## src/rtl/keccak_sponge_ctrl.sv

```systemverilog
// Keccak sponge controller: sequences absorb, padding, permutation and squeeze
// for SHAKE128/256 and SHA3-256/512 around an external Keccak-f datapath.
// Optional feature macro KECCAK_CTRL_XOF_EN: when defined, SHAKE output may
// span several rate blocks (re-permuting in SQUEEZE). When undefined, the SHAKE
// word count is clamped to one rate block.
//
// Handshakes: a transfer happens on a rising clk edge where valid and ready
// are both 1. in_ready and out_valid are registered and depend only on state.
// in_valid/in_last and out_ready may change freely while the matching ready or
// valid is low. perm_start is a one-cycle pulse. The core answers with
// perm_done, which is honoured only while in PERM.
module keccak_sponge_ctrl #(
  parameter int W     = 64,
  parameter int LEN_W = 16
) (
  input  logic             clk,
  input  logic             rst,
  input  logic [1:0]       mode,
  input  logic             start,
  input  logic [LEN_W-1:0] out_len,
  input  logic             in_valid,
  input  logic             in_last,
  output logic             in_ready,
  output logic             absorb_en,
  output logic             pad_first,
  output logic             pad_last,
  output logic [5:0]       word_idx,
  output logic             perm_start,
  input  logic             perm_done,
  output logic             out_valid,
  input  logic             out_ready,
  output logic             out_last,
  output logic             busy,
  output logic             done,
  output logic [2:0]       state_dbg
);

  typedef enum logic [2:0] {
    S_IDLE    = 3'd0,
    S_ABSORB  = 3'd1,
    S_PAD     = 3'd2,
    S_PERM    = 3'd3,
    S_SQUEEZE = 3'd4,
    S_DONE    = 3'd5
  } state_t;

  localparam logic [5:0]       RATE_128 = 6'(1344 / W);
  localparam logic [5:0]       RATE_256 = 6'(1088 / W);
  localparam logic [5:0]       RATE_512 = 6'(576 / W);
  localparam logic [LEN_W-1:0] OUT_256  = LEN_W'(256 / W);
  localparam logic [LEN_W-1:0] OUT_512  = LEN_W'(512 / W);

  state_t           state_q, state_n;
  logic [5:0]       idx_q, idx_n;
  logic [5:0]       rate_q, rate_n;
  logic [LEN_W-1:0] remain_q, remain_n;
  logic             padded_q, padded_n;   // padding absorbed: next perm is final
  logic             pend_q, pend_n;       // in_last landed on R-1: pad block follows perm
  logic             pad_q;                // in PAD: datapath absorbs a padding word
  logic [5:0]       rate_sel;
  logic [LEN_W-1:0] total_sel;

  // Rate and total output length selected by the requested mode.
  always_comb begin
    rate_sel  = RATE_128;
    total_sel = out_len;
    case (mode)
      2'b00: rate_sel = RATE_128;
      2'b01: rate_sel = RATE_256;
      2'b10: rate_sel = RATE_256;
      default: rate_sel = RATE_512;
    endcase
    case (mode)
      2'b10: total_sel = OUT_256;
      2'b11: total_sel = OUT_512;
      default: begin
`ifdef KECCAK_CTRL_XOF_EN
        total_sel = out_len;
`else
        total_sel = (out_len < LEN_W'(rate_sel)) ? out_len : LEN_W'(rate_sel);
`endif
      end
    endcase
  end

  // Next-state and next-value logic for the sponge sequence.
  always_comb begin
    state_n  = state_q;
    idx_n    = idx_q;
    rate_n   = rate_q;
    remain_n = remain_q;
    padded_n = padded_q;
    pend_n   = pend_q;
    case (state_q)
      S_IDLE: begin
        if (start) begin
          state_n  = S_ABSORB;
          idx_n    = 6'd0;
          rate_n   = rate_sel;
          remain_n = total_sel;
          padded_n = 1'b0;
          pend_n   = 1'b0;
        end
      end
      S_ABSORB: begin
        if (in_valid && in_ready) begin
          if (idx_q == rate_q - 6'd1) begin
            state_n = S_PERM;
            idx_n   = 6'd0;
            pend_n  = in_last;
          end else begin
            idx_n   = idx_q + 6'd1;
            state_n = in_last ? S_PAD : S_ABSORB;
          end
        end
      end
      S_PAD: begin
        if (idx_q == rate_q - 6'd1) begin
          state_n  = S_PERM;
          idx_n    = 6'd0;
          padded_n = 1'b1;
        end else begin
          idx_n = idx_q + 6'd1;
        end
      end
      S_PERM: begin
        if (perm_done) begin
          idx_n = 6'd0;
          if (pend_q) begin
            state_n = S_PAD;
            pend_n  = 1'b0;
          end else if (!padded_q) begin
            state_n = S_ABSORB;
          end else if (remain_q == '0) begin
            state_n = S_DONE;
          end else begin
            state_n = S_SQUEEZE;
          end
        end
      end
      S_SQUEEZE: begin
        if (out_valid && out_ready) begin
          remain_n = remain_q - LEN_W'(1);
          if (remain_q == LEN_W'(1)) begin
            state_n = S_DONE;
            idx_n   = 6'd0;
`ifdef KECCAK_CTRL_XOF_EN
          end else if (idx_q == rate_q - 6'd1) begin
            state_n = S_PERM;
            idx_n   = 6'd0;
`endif
          end else begin
            idx_n = idx_q + 6'd1;
          end
        end
      end
      S_DONE: begin
        state_n = S_IDLE;
        idx_n   = 6'd0;
      end
      default: begin
        state_n = S_IDLE;
        idx_n   = 6'd0;
      end
    endcase
  end

  // State register plus registered handshake/strobe outputs decoded from next state.
  always_ff @(posedge clk or negedge rst) begin
    if (!rst) begin
      state_q    <= S_IDLE;
      idx_q      <= 6'd0;
      rate_q     <= 6'd0;
      remain_q   <= '0;
      padded_q   <= 1'b0;
      pend_q     <= 1'b0;
      pad_q      <= 1'b0;
      in_ready   <= 1'b0;
      pad_first  <= 1'b0;
      pad_last   <= 1'b0;
      perm_start <= 1'b0;
      out_valid  <= 1'b0;
      out_last   <= 1'b0;
      busy       <= 1'b0;
      done       <= 1'b0;
    end else begin
      state_q    <= state_n;
      idx_q      <= idx_n;
      rate_q     <= rate_n;
      remain_q   <= remain_n;
      padded_q   <= padded_n;
      pend_q     <= pend_n;
      pad_q      <= (state_n == S_PAD);
      in_ready   <= (state_n == S_ABSORB);
      pad_first  <= (state_n == S_PAD) && (state_q != S_PAD);
      pad_last   <= (state_n == S_PAD) && (idx_n == rate_n - 6'd1);
      perm_start <= (state_n == S_PERM) && (state_q != S_PERM);
      out_valid  <= (state_n == S_SQUEEZE);
      out_last   <= (state_n == S_SQUEEZE) && (remain_n == LEN_W'(1));
      busy       <= (state_n != S_IDLE);
      done       <= (state_n == S_DONE);
    end
  end

  // The XOR strobe follows the accepted message word in ABSORB, or every PAD cycle.
  assign absorb_en = (in_ready && in_valid) || pad_q;
  assign word_idx  = idx_q;
  assign state_dbg = state_q;

endmodule

```

## config.mk

```make
export PLATFORM = ihp-sg13g2
export DESIGN_NAME = keccak_sponge_ctrl
export DESIGN_NICKNAME = d
export VERILOG_FILES = /design/src/rtl/keccak_sponge_ctrl.sv
export SDC_FILE = /design/constraint.sdc
export NUM_CORES = 1
export LEC_CHECK = 0
export ABC_AREA = 0
export BUFFER_PORTS_ARGS = -buffer_cell sg13g2_buf_2
export CAP_MARGIN = 20
export CORE_UTILIZATION = 59
export CTS_BUF_LIST = sg13g2_buf_4 sg13g2_buf_8
export DETAILED_ROUTE_END_ITERATION = 7
export GPL_ROUTABILITY_DRIVEN = 0
export PLACE_DENSITY = 0.89
export REMOVE_ABC_BUFFERS = 1
export SLEW_MARGIN = 5
export SYNTH_ARGS = -nofsm -noshare
export SYNTH_HDL_FRONTEND = slang
export SYNTH_SLANG_ARGS = --single-unit
```

## constraint.sdc

```tcl
create_clock -name clk -period 1.83 [get_ports clk]
set_input_delay 0.366 -clock clk [delete_from_list [all_inputs] [get_ports clk]]
set_output_delay 0.366 -clock clk [all_outputs]
set_load 0.02 [all_outputs]
```

==> results of run 1 <==
## registers in the layout, summed over array words and instances, names as in the netlist
name,flops
state_dbg,3
word_idx,6
padded_q,1
out_valid,1
done,1
out_last,1
remain_q,16
busy,1
pad_first,1
pad_last,1
pad_q,1
in_ready,1
rate_q,6
pend_q,1
perm_start,1
## cells in the final DEF (no fill, tap or decap), types with 5 or more instances in the layout
cell type | netlist | routed
nand4_1 | 6 | 6
a22oi_1 | 7 | 7
xnor2_1 | 8 | 8
nand2_1 | 38 | 38
a21o_1 | 13 | 13
a21oi_1 | 28 | 28
dfrbpq_1 | 42 | 42
o21ai_1 | 42 | 42
nand3_1 | 11 | 11
buf_4 | 0 | 9
nand3b_1 | 5 | 5
buf_1 | 10 | 39
buf_2 | 3 | 48
nor2b_1 | 8 | 8
nor3_1 | 16 | 16
nor2_1 | 25 | 25
inv_1 | 18 | 24
or2_1 | 7 | 7
a221oi_1 | 6 | 6
nor4_1 | 12 | 9
nand2b_1 | 13 | 13
and2_1 | 10 | 10
## cell families (layout without fill, tap and decap cells)
logic type	count (synthesis)	in the layout
compound gates	96	96
xor+xnor	12	12
buf+inv	31	120
flops	42	42
mux	4	4
simple gates	162	162
## synthesized netlist by cell type (3+ instances only)
| master | instances | area share |
|---|---|---|
| inv_1 | 18 | 0.020 |
| o21ai_1 | 42 | 0.077 |
| nor2_1 | 25 | 0.037 |
| buf_2 | 3 | 0.0055 |
| buf_1 | 10 | 0.015 |
| nand2b_1 | 13 | 0.024 |
| nand2_1 | 38 | 0.056 |
| a21o_1 | 13 | 0.033 |
| and2_1 | 10 | 0.018 |
| a21oi_1 | 28 | 0.051 |
| a22oi_1 | 7 | 0.015 |
| dfrbpq_1 | 42 | 0.41 |
| nand4_1 | 6 | 0.013 |
| or2_1 | 7 | 0.013 |
| nand3b_1 | 5 | 0.013 |
| xnor2_1 | 8 | 0.023 |
| and4_1 | 4 | 0.012 |
| xor2_1 | 4 | 0.012 |
| nor3_1 | 16 | 0.029 |
| a221oi_1 | 6 | 0.018 |
| nor2b_1 | 8 | 0.015 |
| nand3_1 | 11 | 0.020 |
| nor4_1 | 12 | 0.026 |
## worst max-delay path, delay by kind of cell (launching register included)
family | cells | cell delay (ns)
xor gates and xnor gates | 1 | 0.14
buffers and inverters | 3 | 0.30
AOI/OAI and AO/OA | 3 | 0.33
DFF | 1 | 0.19
and+or+nand+nor | 4 | 0.65
## final cells by class
cell class              instances  area share
clock buffers                   9      0.0226
flip-flops and latches         42       0.356
inverters                      18      0.0170
clock inverters                 6     0.00566
repair buffers                 87       0.124
multi-input cells             274       0.474
## routing by layer
metal   vias to the layer above  GRT usage
Metal1                     1448          -
Metal2                     1325      0.234
Metal3                      125      0.146
Metal4                        2    0.00445
Metal5                        -          0
## path summary, 6_finish.rpt
path	startpoint	end	slack, ns	depth (start not counted)
worst min register to register	rate_q[5]	rate_q[5]	0.32	1
min in group asynchronous	rst	remain_q[5]	0.37	1
max in group asynchronous	rst	perm_start	0.92	3
worst max register to register	rate_q[2]	pad_last	0.07	11
worst min-delay path	rate_q[5]	rate_q[5]	0.32	1
worst max-delay path	rate_q[2]	pad_last	0.07	11
## what timing repair did
item                                    CTS  global route
endpoints found under the setup margin    0             4
setup buffers                             0             6
resized for setup                         0             4
## stage by stage
stage | setup slack [ns] | util | hold slack (ns)
CTS | 0.0328 | 0.718 | 0.315
floorplan | -0.131 | - | 0.279
finish | 0.0676 | 0.728 | 0.316
detailed placement | 0.0104 | 0.697 | 0.300
global route | -0.0359 | 0.728 | 0.330
global placement | 0.0647 | 0.697 | 0.296
## power by group through the flow
stage / registers (mW) / clock network, mW / logic, mW
2_1_floorplan: 1.66 / 0 / 0.641
3_3_place_gp: 1.60 / 0 / 1.07
3_5_place_dp: 1.60 / 0 / 1.09
4_1_cts: 1.59 / 0.416 / 1.10
5_1_grt: 1.61 / 0.452 / 1.25
6_report: 1.59 / 0.409 / 1.14
==> flow_metrics.env, run 1 <==
export IMPL_status="complete, no violations"
export IMPL_dieArea_um2=16000
export IMPL_wire_per_inst_um=24.5
export IMPL_synth_comb_area_leader="simple AND/OR/NAND/NOR gates"
export IMPL_slowest_stage="dfrbpq_1"
export IMPL_final_layout_size_suffix_gt1_frac=0.147
export IMPL_grt_usage=0.0934
export IMPL_maxCapViolCount=0
export IMPL_grt_pass1_wl_um=16900
export IMPL_start_util=0.625
export IMPL_synthMuxAreaShare=0.0190
export IMPL_path_class="reg -> reg"
export IMPL_synthXorXnorAreaFrac=0.0351
export IMPL_clkSlewWorstSetupHoldPaths_ns=0.05
export IMPL_maxUsedRoutingLayer="Metal5"
export IMPL_internal_power_mw=2.16
export IMPL_area_growth_pct=16.4
export IMPL_port_buffers=42
export IMPL_wl_metal4_um=616
export IMPL_clock_sinks=42
export IMPL_synth_compound_area_frac=0.194
export IMPL_finalCritPeriodShare=0.963
export IMPL_power_density_nw_per_um2=544
export IMPL_multi_input_area_um2=2740
export IMPL_hpwl_um=8370
export IMPL_core_um2=7930
export IMPL_design_area_um2=5770
export IMPL_cp_max_fo=4
export IMPL_drv_fanout=0
export IMPL_placed_area_um2=5530
export IMPL_num_nets_final=457
export IMPL_vias=2900
export IMPL_worstPathRequired_ns=1.92
export IMPL_pwr_share_clk=0.130
export IMPL_drt_metal2_wl_um=5310
export IMPL_routed_wl_um=10700
export IMPL_io_pins=43
export IMPL_die_height_um=127
export IMPL_power_switching_mw=0.981
export IMPL_cts_root_buf="buf_4"
export IMPL_regArea_um2=2060
export IMPL_worstMarginPinSlew_ns=0.283
export IMPL_setup_violations=0
export IMPL_cts_made_buffers=9
export IMPL_relSlewSlack=0.887
export IMPL_grt_max_degree=9
export IMPL_p_sw_frac=0.312
export IMPL_yosys_area_share_simple=0.297
export IMPL_start_kind="register"
export IMPL_pwr_share_seq=0.507
export IMPL_combinationalPowerShare=0.363
export IMPL_fmax_mhz=567
export IMPL_antenna_found_initial=0
export IMPL_grt_pass1_vias=2797
export IMPL_clockBufferDepth=2
export IMPL_fillers=402
export IMPL_ir_worst_vdd_uv=12300
export IMPL_hold_path_class="reg -> reg"
export IMPL_diodes=0
export IMPL_cp_arrival_ns=1.85
export IMPL_first_iter_violations=134
export IMPL_vias_per_cell=6.65
export IMPL_tns_ns=0
export IMPL_critPathMaxStageDelay_ns=0.19
export IMPL_overflow=0
export IMPL_p_total_mw=3.14
export IMPL_clk_latency_ns=0.23
export IMPL_cts_tree="built"
export IMPL_die_width_um=127
export IMPL_leakagePower_nw=159
export IMPL_netlist_area_um2=4960
export IMPL_synth_cells=347
export IMPL_drtAntennaViolNets=0
export IMPL_finalHoldViolations=0
export IMPL_crit_path_cell_trace="buf_1, xnor2_1, nor4_1, a221oi_1, buf_2, buf_1, or3_2, a22oi_1, and3_1, o21ai_1, nor4_1"
export IMPL_fin_crit_ns=1.76
export IMPL_core_rowCount=23
export IMPL_htreeDepth=3
export IMPL_endpoint_kind="register"
export IMPL_drt_pass1_iter_count=4
export IMPL_layout_cells_non_filler=436
export IMPL_synth_warnings=1
export IMPL_cts_hold_buf=0
export IMPL_yosysUniqueCellTypes=32
export IMPL_avgSynthCellArea_um2=14.3
export IMPL_place_inst=415
export IMPL_nWellTaps=0
export IMPL_yosysSeqAreaShare=0.415
export IMPL_synth_seq_cells=42
export IMPL_route_detailed_drc=0
export IMPL_slew_violations=0
export IMPL_fin_worst_skew_ns=0.00675
export IMPL_synth_flop_cell="dfrbpq_1"
export IMPL_metal3WireLength_um=4770
Power figures use the tool's default switching activity.
==> run 2: changes to the inputs <==
--- a/config.mk
+++ b/config.mk
@@ -5,14 +5,12 @@
 export SDC_FILE = /design/constraint.sdc
 export NUM_CORES = 1
 export LEC_CHECK = 0
-export ABC_AREA = 0
 export BUFFER_PORTS_ARGS = -buffer_cell sg13g2_buf_2
 export CAP_MARGIN = 20
-export CORE_UTILIZATION = 59
-export CTS_BUF_LIST = sg13g2_buf_4 sg13g2_buf_8
+export CORE_UTILIZATION = 58
 export DETAILED_ROUTE_END_ITERATION = 7
 export GPL_ROUTABILITY_DRIVEN = 0
-export PLACE_DENSITY = 0.89
+export PLACE_DENSITY = 0.88
 export REMOVE_ABC_BUFFERS = 1
 export SLEW_MARGIN = 5
 export SYNTH_ARGS = -nofsm -noshare
==> constraint.sdc (replaced) <==
create_clock -name clk -period 1.83 [get_ports clk]
set_input_delay 0.183 -clock clk [delete_from_list [all_inputs] [get_ports clk]]
set_output_delay 0.183 -clock clk [all_outputs]
set_load 0.02 [all_outputs]
==> flow_metrics.env, run 2 (same netlist as run 1, synthesis figures left out) <==
export IMPL_maxCapViolCount=0
export IMPL_internal_power_mw=2.15
export IMPL_ir_worst_vdd_uv=6690
export IMPL_vias_per_cell=6.39
export IMPL_port_buffers=42
export IMPL_cts_made_buffers=9
export IMPL_grt_pass1_vias=2720
export IMPL_hold_path_class="in -> reg"
export IMPL_power_switching_mw=0.972
export IMPL_hpwl_um=7710
export IMPL_overflow=0
export IMPL_grt_pass1_wl_um=15700
export IMPL_start_kind="register"
export IMPL_p_total_mw=3.12
export IMPL_io_pins=43
export IMPL_worstMarginPinSlew_ns=0.288
export IMPL_worstPathRequired_ns=1.92
export IMPL_clk_latency_ns=0.23
export IMPL_drtAntennaViolNets=0
export IMPL_cts_tree="built"
export IMPL_metal3WireLength_um=4630
export IMPL_start_util=0.593
export IMPL_grt_usage=0.0851
export IMPL_cp_arrival_ns=1.87
export IMPL_rsz0062_at_grt="yes"
export IMPL_diodes=0
export IMPL_setup_violations=0
export IMPL_clock_sinks=42
export IMPL_num_nets_final=456
export IMPL_wl_metal4_um=407
export IMPL_finalCritPeriodShare=0.974
export IMPL_largest_register="remain_q"
export IMPL_finalHoldViolations=0
export IMPL_final_layout_size_suffix_gt1_frac=0.145
export IMPL_pwr_share_clk=0.133
export IMPL_setup_slack_ns=0.0474
export IMPL_pwr_share_seq=0.512
export IMPL_largest_reg_flops=16
export IMPL_status="complete, no violations"
export IMPL_relSlewSlack=0.885
export IMPL_clockBufferDepth=2
export IMPL_drt_pass1_iter_count=4
export IMPL_route_detailed_drc=0
export IMPL_antenna_found_initial=0
export IMPL_wire_per_inst_um=23.1
export IMPL_drv_fanout=0
export IMPL_area_growth_pct=16.6
export IMPL_p_sw_frac=0.312
export IMPL_fmax_mhz=561
export IMPL_nWellTaps=0
export IMPL_leakagePower_nw=191
export IMPL_core_um2=8360
export IMPL_design_area_um2=5780
export IMPL_dieArea_um2=16200
export IMPL_clkSlewWorstSetupHoldPaths_ns=0.05
export IMPL_post_place_ws_ns=0.0220
export IMPL_htreeDepth=3
export IMPL_final_cell_mix="43 x buf_2, 43 x buf_1, 42 x o21ai_1"
export IMPL_drt_metal2_wl_um=5020
export IMPL_first_iter_violations=138
export IMPL_cts_root_buf="buf_4"
export IMPL_vias=2778
export IMPL_maxUsedRoutingLayer="Metal4"
export IMPL_fin_worst_skew_ns=0.00761
export IMPL_whs_ns=0.149
export IMPL_core_rowCount=24
export IMPL_routed_wl_um=10100
export IMPL_cp_max_fo=6
export IMPL_die_width_um=127
export IMPL_power_density_nw_per_um2=540
export IMPL_path_class="reg -> reg"
export IMPL_combinationalPowerShare=0.356
export IMPL_grt_max_degree=9
export IMPL_cts_hold_buf=0
export IMPL_slew_violations=0
export IMPL_fin_crit_ns=1.78
export IMPL_endpoint_kind="register"
export IMPL_placed_area_um2=5500
export IMPL_die_height_um=127
run 2: layout make-up:
class	count	area (µm²)
flip-flops and latches	42	2060
clock inverters	6	32.7
clock buffers	9	131
repair buffers	86	702
fillers	404	2580
multi-input cells	274	2760
inverters	18	98.0
run 2: worst paths after layout:
path / from / end / slack (ns) / depth (start not counted)
setup / recovery: rate_q[1] / pad_last / 0.05 / 9
hold / removal: out_len[1] / remain_q[1] / 0.15 / 3
setup reg to reg: rate_q[1] / pad_last / 0.05 / 9
hold reg to reg: rate_q[5] / rate_q[5] / 0.32 / 1
max in group asynchronous: rst / remain_q[8] / 1.15 / 3
min in group asynchronous: rst / rate_q[5] / 0.17 / 1
run 2: critical path, cell delays in order (launching register included):
cell and delay [ns]:
dfrbpq_1 0.19, buf_1 0.12, nor3_2 0.13, xnor2_1 0.17, xnor2_1 0.17, nor3_2 0.18, o21ai_1 0.13, a221oi_1 0.25
nand3b_1 0.18, nor4_2 0.14
run 2: metal layers:
metal   vias to the layer above  global-route usage
Metal5                        -                   0
Metal4                        0            0.000883
Metal3                       99               0.140
Metal2                     1237               0.207
Metal1                     1442                   -
run 2: per-stage QoR:
step | instances | setup TNS (ns) | util
4_1_cts | 427 | 0 | 0.678
3_5_place_dp | 412 | 0 | 0.658
6_report | 435 | 0 | 0.691
5_1_grt | 435 | -0.0540 | 0.691
3_3_place_gp | 412 | 0 | 0.658
2_1_floorplan | 334 | -0.0426 | -
run 2: power groups by stage:
stage          Clock, mW  Combinational (mW)  Sequential [mW]
6_report           0.414                1.11             1.60
5_1_grt            0.453                1.22             1.61
4_1_cts            0.420                1.06             1.59
3_5_place_dp           0                1.05             1.61
3_3_place_gp           0                1.03             1.60
2_1_floorplan          0               0.641             1.66
run 2: what timing repair did:
item                       in CTS  in global routing
setup buffers                   0                  8
setup endpoints to repair       0                  3
resized for setup               0                  8
==> run 3: changes to the inputs <==
--- a/config.mk
+++ b/config.mk
@@ -10,7 +10,7 @@
 export CORE_UTILIZATION = 58
 export DETAILED_ROUTE_END_ITERATION = 7
 export GPL_ROUTABILITY_DRIVEN = 0
-export PLACE_DENSITY = 0.88
+export PLACE_DENSITY = 0.82
 export REMOVE_ABC_BUFFERS = 1
 export SLEW_MARGIN = 5
 export SYNTH_ARGS = -nofsm -noshare
==> flow_metrics.env, run 3 (same netlist as run 1, synthesis figures left out) <==
export IMPL_design_area_um2=5710
export IMPL_whs_ns=0.148
export IMPL_drtAntennaViolNets=0
export IMPL_endpoint_kind="register"
export IMPL_pwr_share_clk=0.132
export IMPL_metal3WireLength_um=4860
export IMPL_start_kind="register"
export IMPL_maxCapViolCount=0
export IMPL_final_common_cell="buf_2"
export IMPL_cts_root_buf="buf_4"
export IMPL_regToRegEndpoint="pad_last"
export IMPL_wire_per_inst_um=23.6
export IMPL_grt_max_degree=9
export IMPL_post_place_ws_ns=0.0347
export IMPL_power_density_nw_per_um2=544
export IMPL_grt_usage=0.0899
export IMPL_hold_path_class="in -> reg"
export IMPL_endpoint="pad_last"
export IMPL_clock_sinks=42
export IMPL_slew_violations=0
export IMPL_place_inst=413
export IMPL_antenna_found_initial=0
export IMPL_fillers=398
export IMPL_worstMarginPinSlew_ns=0.285
export IMPL_cp_arrival_ns=1.85
export IMPL_first_iter_violations=185
export IMPL_cp_max_fo=5
export IMPL_largest_register="remain_q"
export IMPL_combinationalPowerShare=0.359
export IMPL_htreeDepth=3
export IMPL_finalHoldViolations=0
export IMPL_area_growth_pct=15.1
export IMPL_finalCritPeriodShare=0.966
export IMPL_die_width_um=127
export IMPL_wl_metal4_um=421
export IMPL_port_buffers=42
export IMPL_clkSlewWorstSetupHoldPaths_ns=0.05
export IMPL_path_class="reg -> reg"
export IMPL_vias=2789
export IMPL_leakagePower_nw=196
export IMPL_rsz0062_at_grt="yes"
export IMPL_final_layout_size_suffix_gt1_frac=0.132
export IMPL_p_sw_frac=0.309
export IMPL_tns_ns=0
export IMPL_cts_tree="built"
export IMPL_final_cell_mix="43 x buf_2, 42 x o21ai_1, 42 x dfrbpq_1"
export IMPL_largest_reg_flops=16
export IMPL_setup_slack_ns=0.0621
export IMPL_utilization=0.683
export IMPL_cp_startpoint="rate_q[2]"
export IMPL_clockBufferDepth=2
export IMPL_fmax_mhz=566
export IMPL_reg2reg_slack_ns=0.06
export IMPL_hpwl_um=8110
export IMPL_fin_crit_ns=1.77
export IMPL_power_switching_mw=0.959
export IMPL_relSlewSlack=0.886
export IMPL_pwr_share_seq=0.509
export IMPL_placed_area_um2=5510
export IMPL_diodes=0
export IMPL_fin_worst_skew_ns=0.00845
export IMPL_route_detailed_drc=0
export IMPL_maxUsedRoutingLayer="Metal5"
export IMPL_vias_per_cell=6.46
export IMPL_worstRegToRegCells=9
export IMPL_drt_metal2_wl_um=4840
export IMPL_dieArea_um2=16200
export IMPL_r2r_start="rate_q[2]"
export IMPL_cts_made_buffers=9
export IMPL_drt_pass1_iter_count=4
export IMPL_layout_cells_non_filler=432
export IMPL_io_pins=43
export IMPL_drv_fanout=0
export IMPL_status="complete, no violations"
export IMPL_setup_violations=0
export IMPL_ir_worst_vdd_uv=8620
export IMPL_die_height_um=127
export IMPL_p_total_mw=3.10
export IMPL_num_nets_final=453
export IMPL_internal_power_mw=2.14
export IMPL_core_um2=8360
export IMPL_core_rowCount=24
export IMPL_routed_wl_um=10200
export IMPL_nWellTaps=0
export IMPL_worstPathRequired_ns=1.91
export IMPL_clk_latency_ns=0.23
export IMPL_grt_pass1_wl_um=16600
export IMPL_grt_pass1_vias=2765
export IMPL_overflow=0
export IMPL_start_util=0.593
==> run 3: layer usage <==
layer	track usage	vias to the layer above
Metal2	0.216	1266
Metal4	0.00118	4
Metal1	-	1434
Metal3	0.150	85
Metal5	0	-
==> run 3: critical path, stage by stage, from the launching register on <==
cell and delay (ns):
dfrbpq_1 0.23, nor4_2 0.21, buf_1 0.16, mux2_2 0.19, nand3_1 0.06, a21oi_1 0.13
a22oi_1 0.10, a21o_1 0.14, mux4_1 0.26, nor4_1 0.15
==> run 3: cell type report <==
type | count | area (µm²) | area share
Clock inverter | 6 | 32.7 | 0.00572
Inverter | 18 | 98.0 | 0.0172
Clock buffer | 9 | 131 | 0.0229
Timing Repair Buffer | 83 | 680 | 0.119
Multi-Input combinational cell | 274 | 2710 | 0.475
Sequential cell | 42 | 2060 | 0.360
==> run 3: repair_timing <==
item                                    CTS  global route
hold buffers                              0             0
gates resized for setup                   0             2
endpoints found under the setup margin    0             4
setup buffers                             0             4
==> run 3: worst min path at each step <==
stage                     from           to  slack [ns]  cells past startpoint
floorplan                start     padded_q        0.26                      1
global placement      padded_q     padded_q        0.30                      2
detailed placement    padded_q     padded_q        0.30                      2
CTS                 out_len[1]  remain_q[1]        0.13                      3
global route        out_len[1]  remain_q[1]        0.14                      3
finish              out_len[1]  remain_q[1]        0.15                      3
==> run 3: power groups by stage <==
stage / Combinational, mW / Clock (mW) / Sequential (mW)
CTS: 1.09 / 0.419 / 1.58
detailed placement: 1.09 / 0 / 1.60
global placement: 1.08 / 0 / 1.59
global route: 1.23 / 0.456 / 1.59
finish: 1.11 / 0.409 / 1.58
floorplan: 0.641 / 0 / 1.66
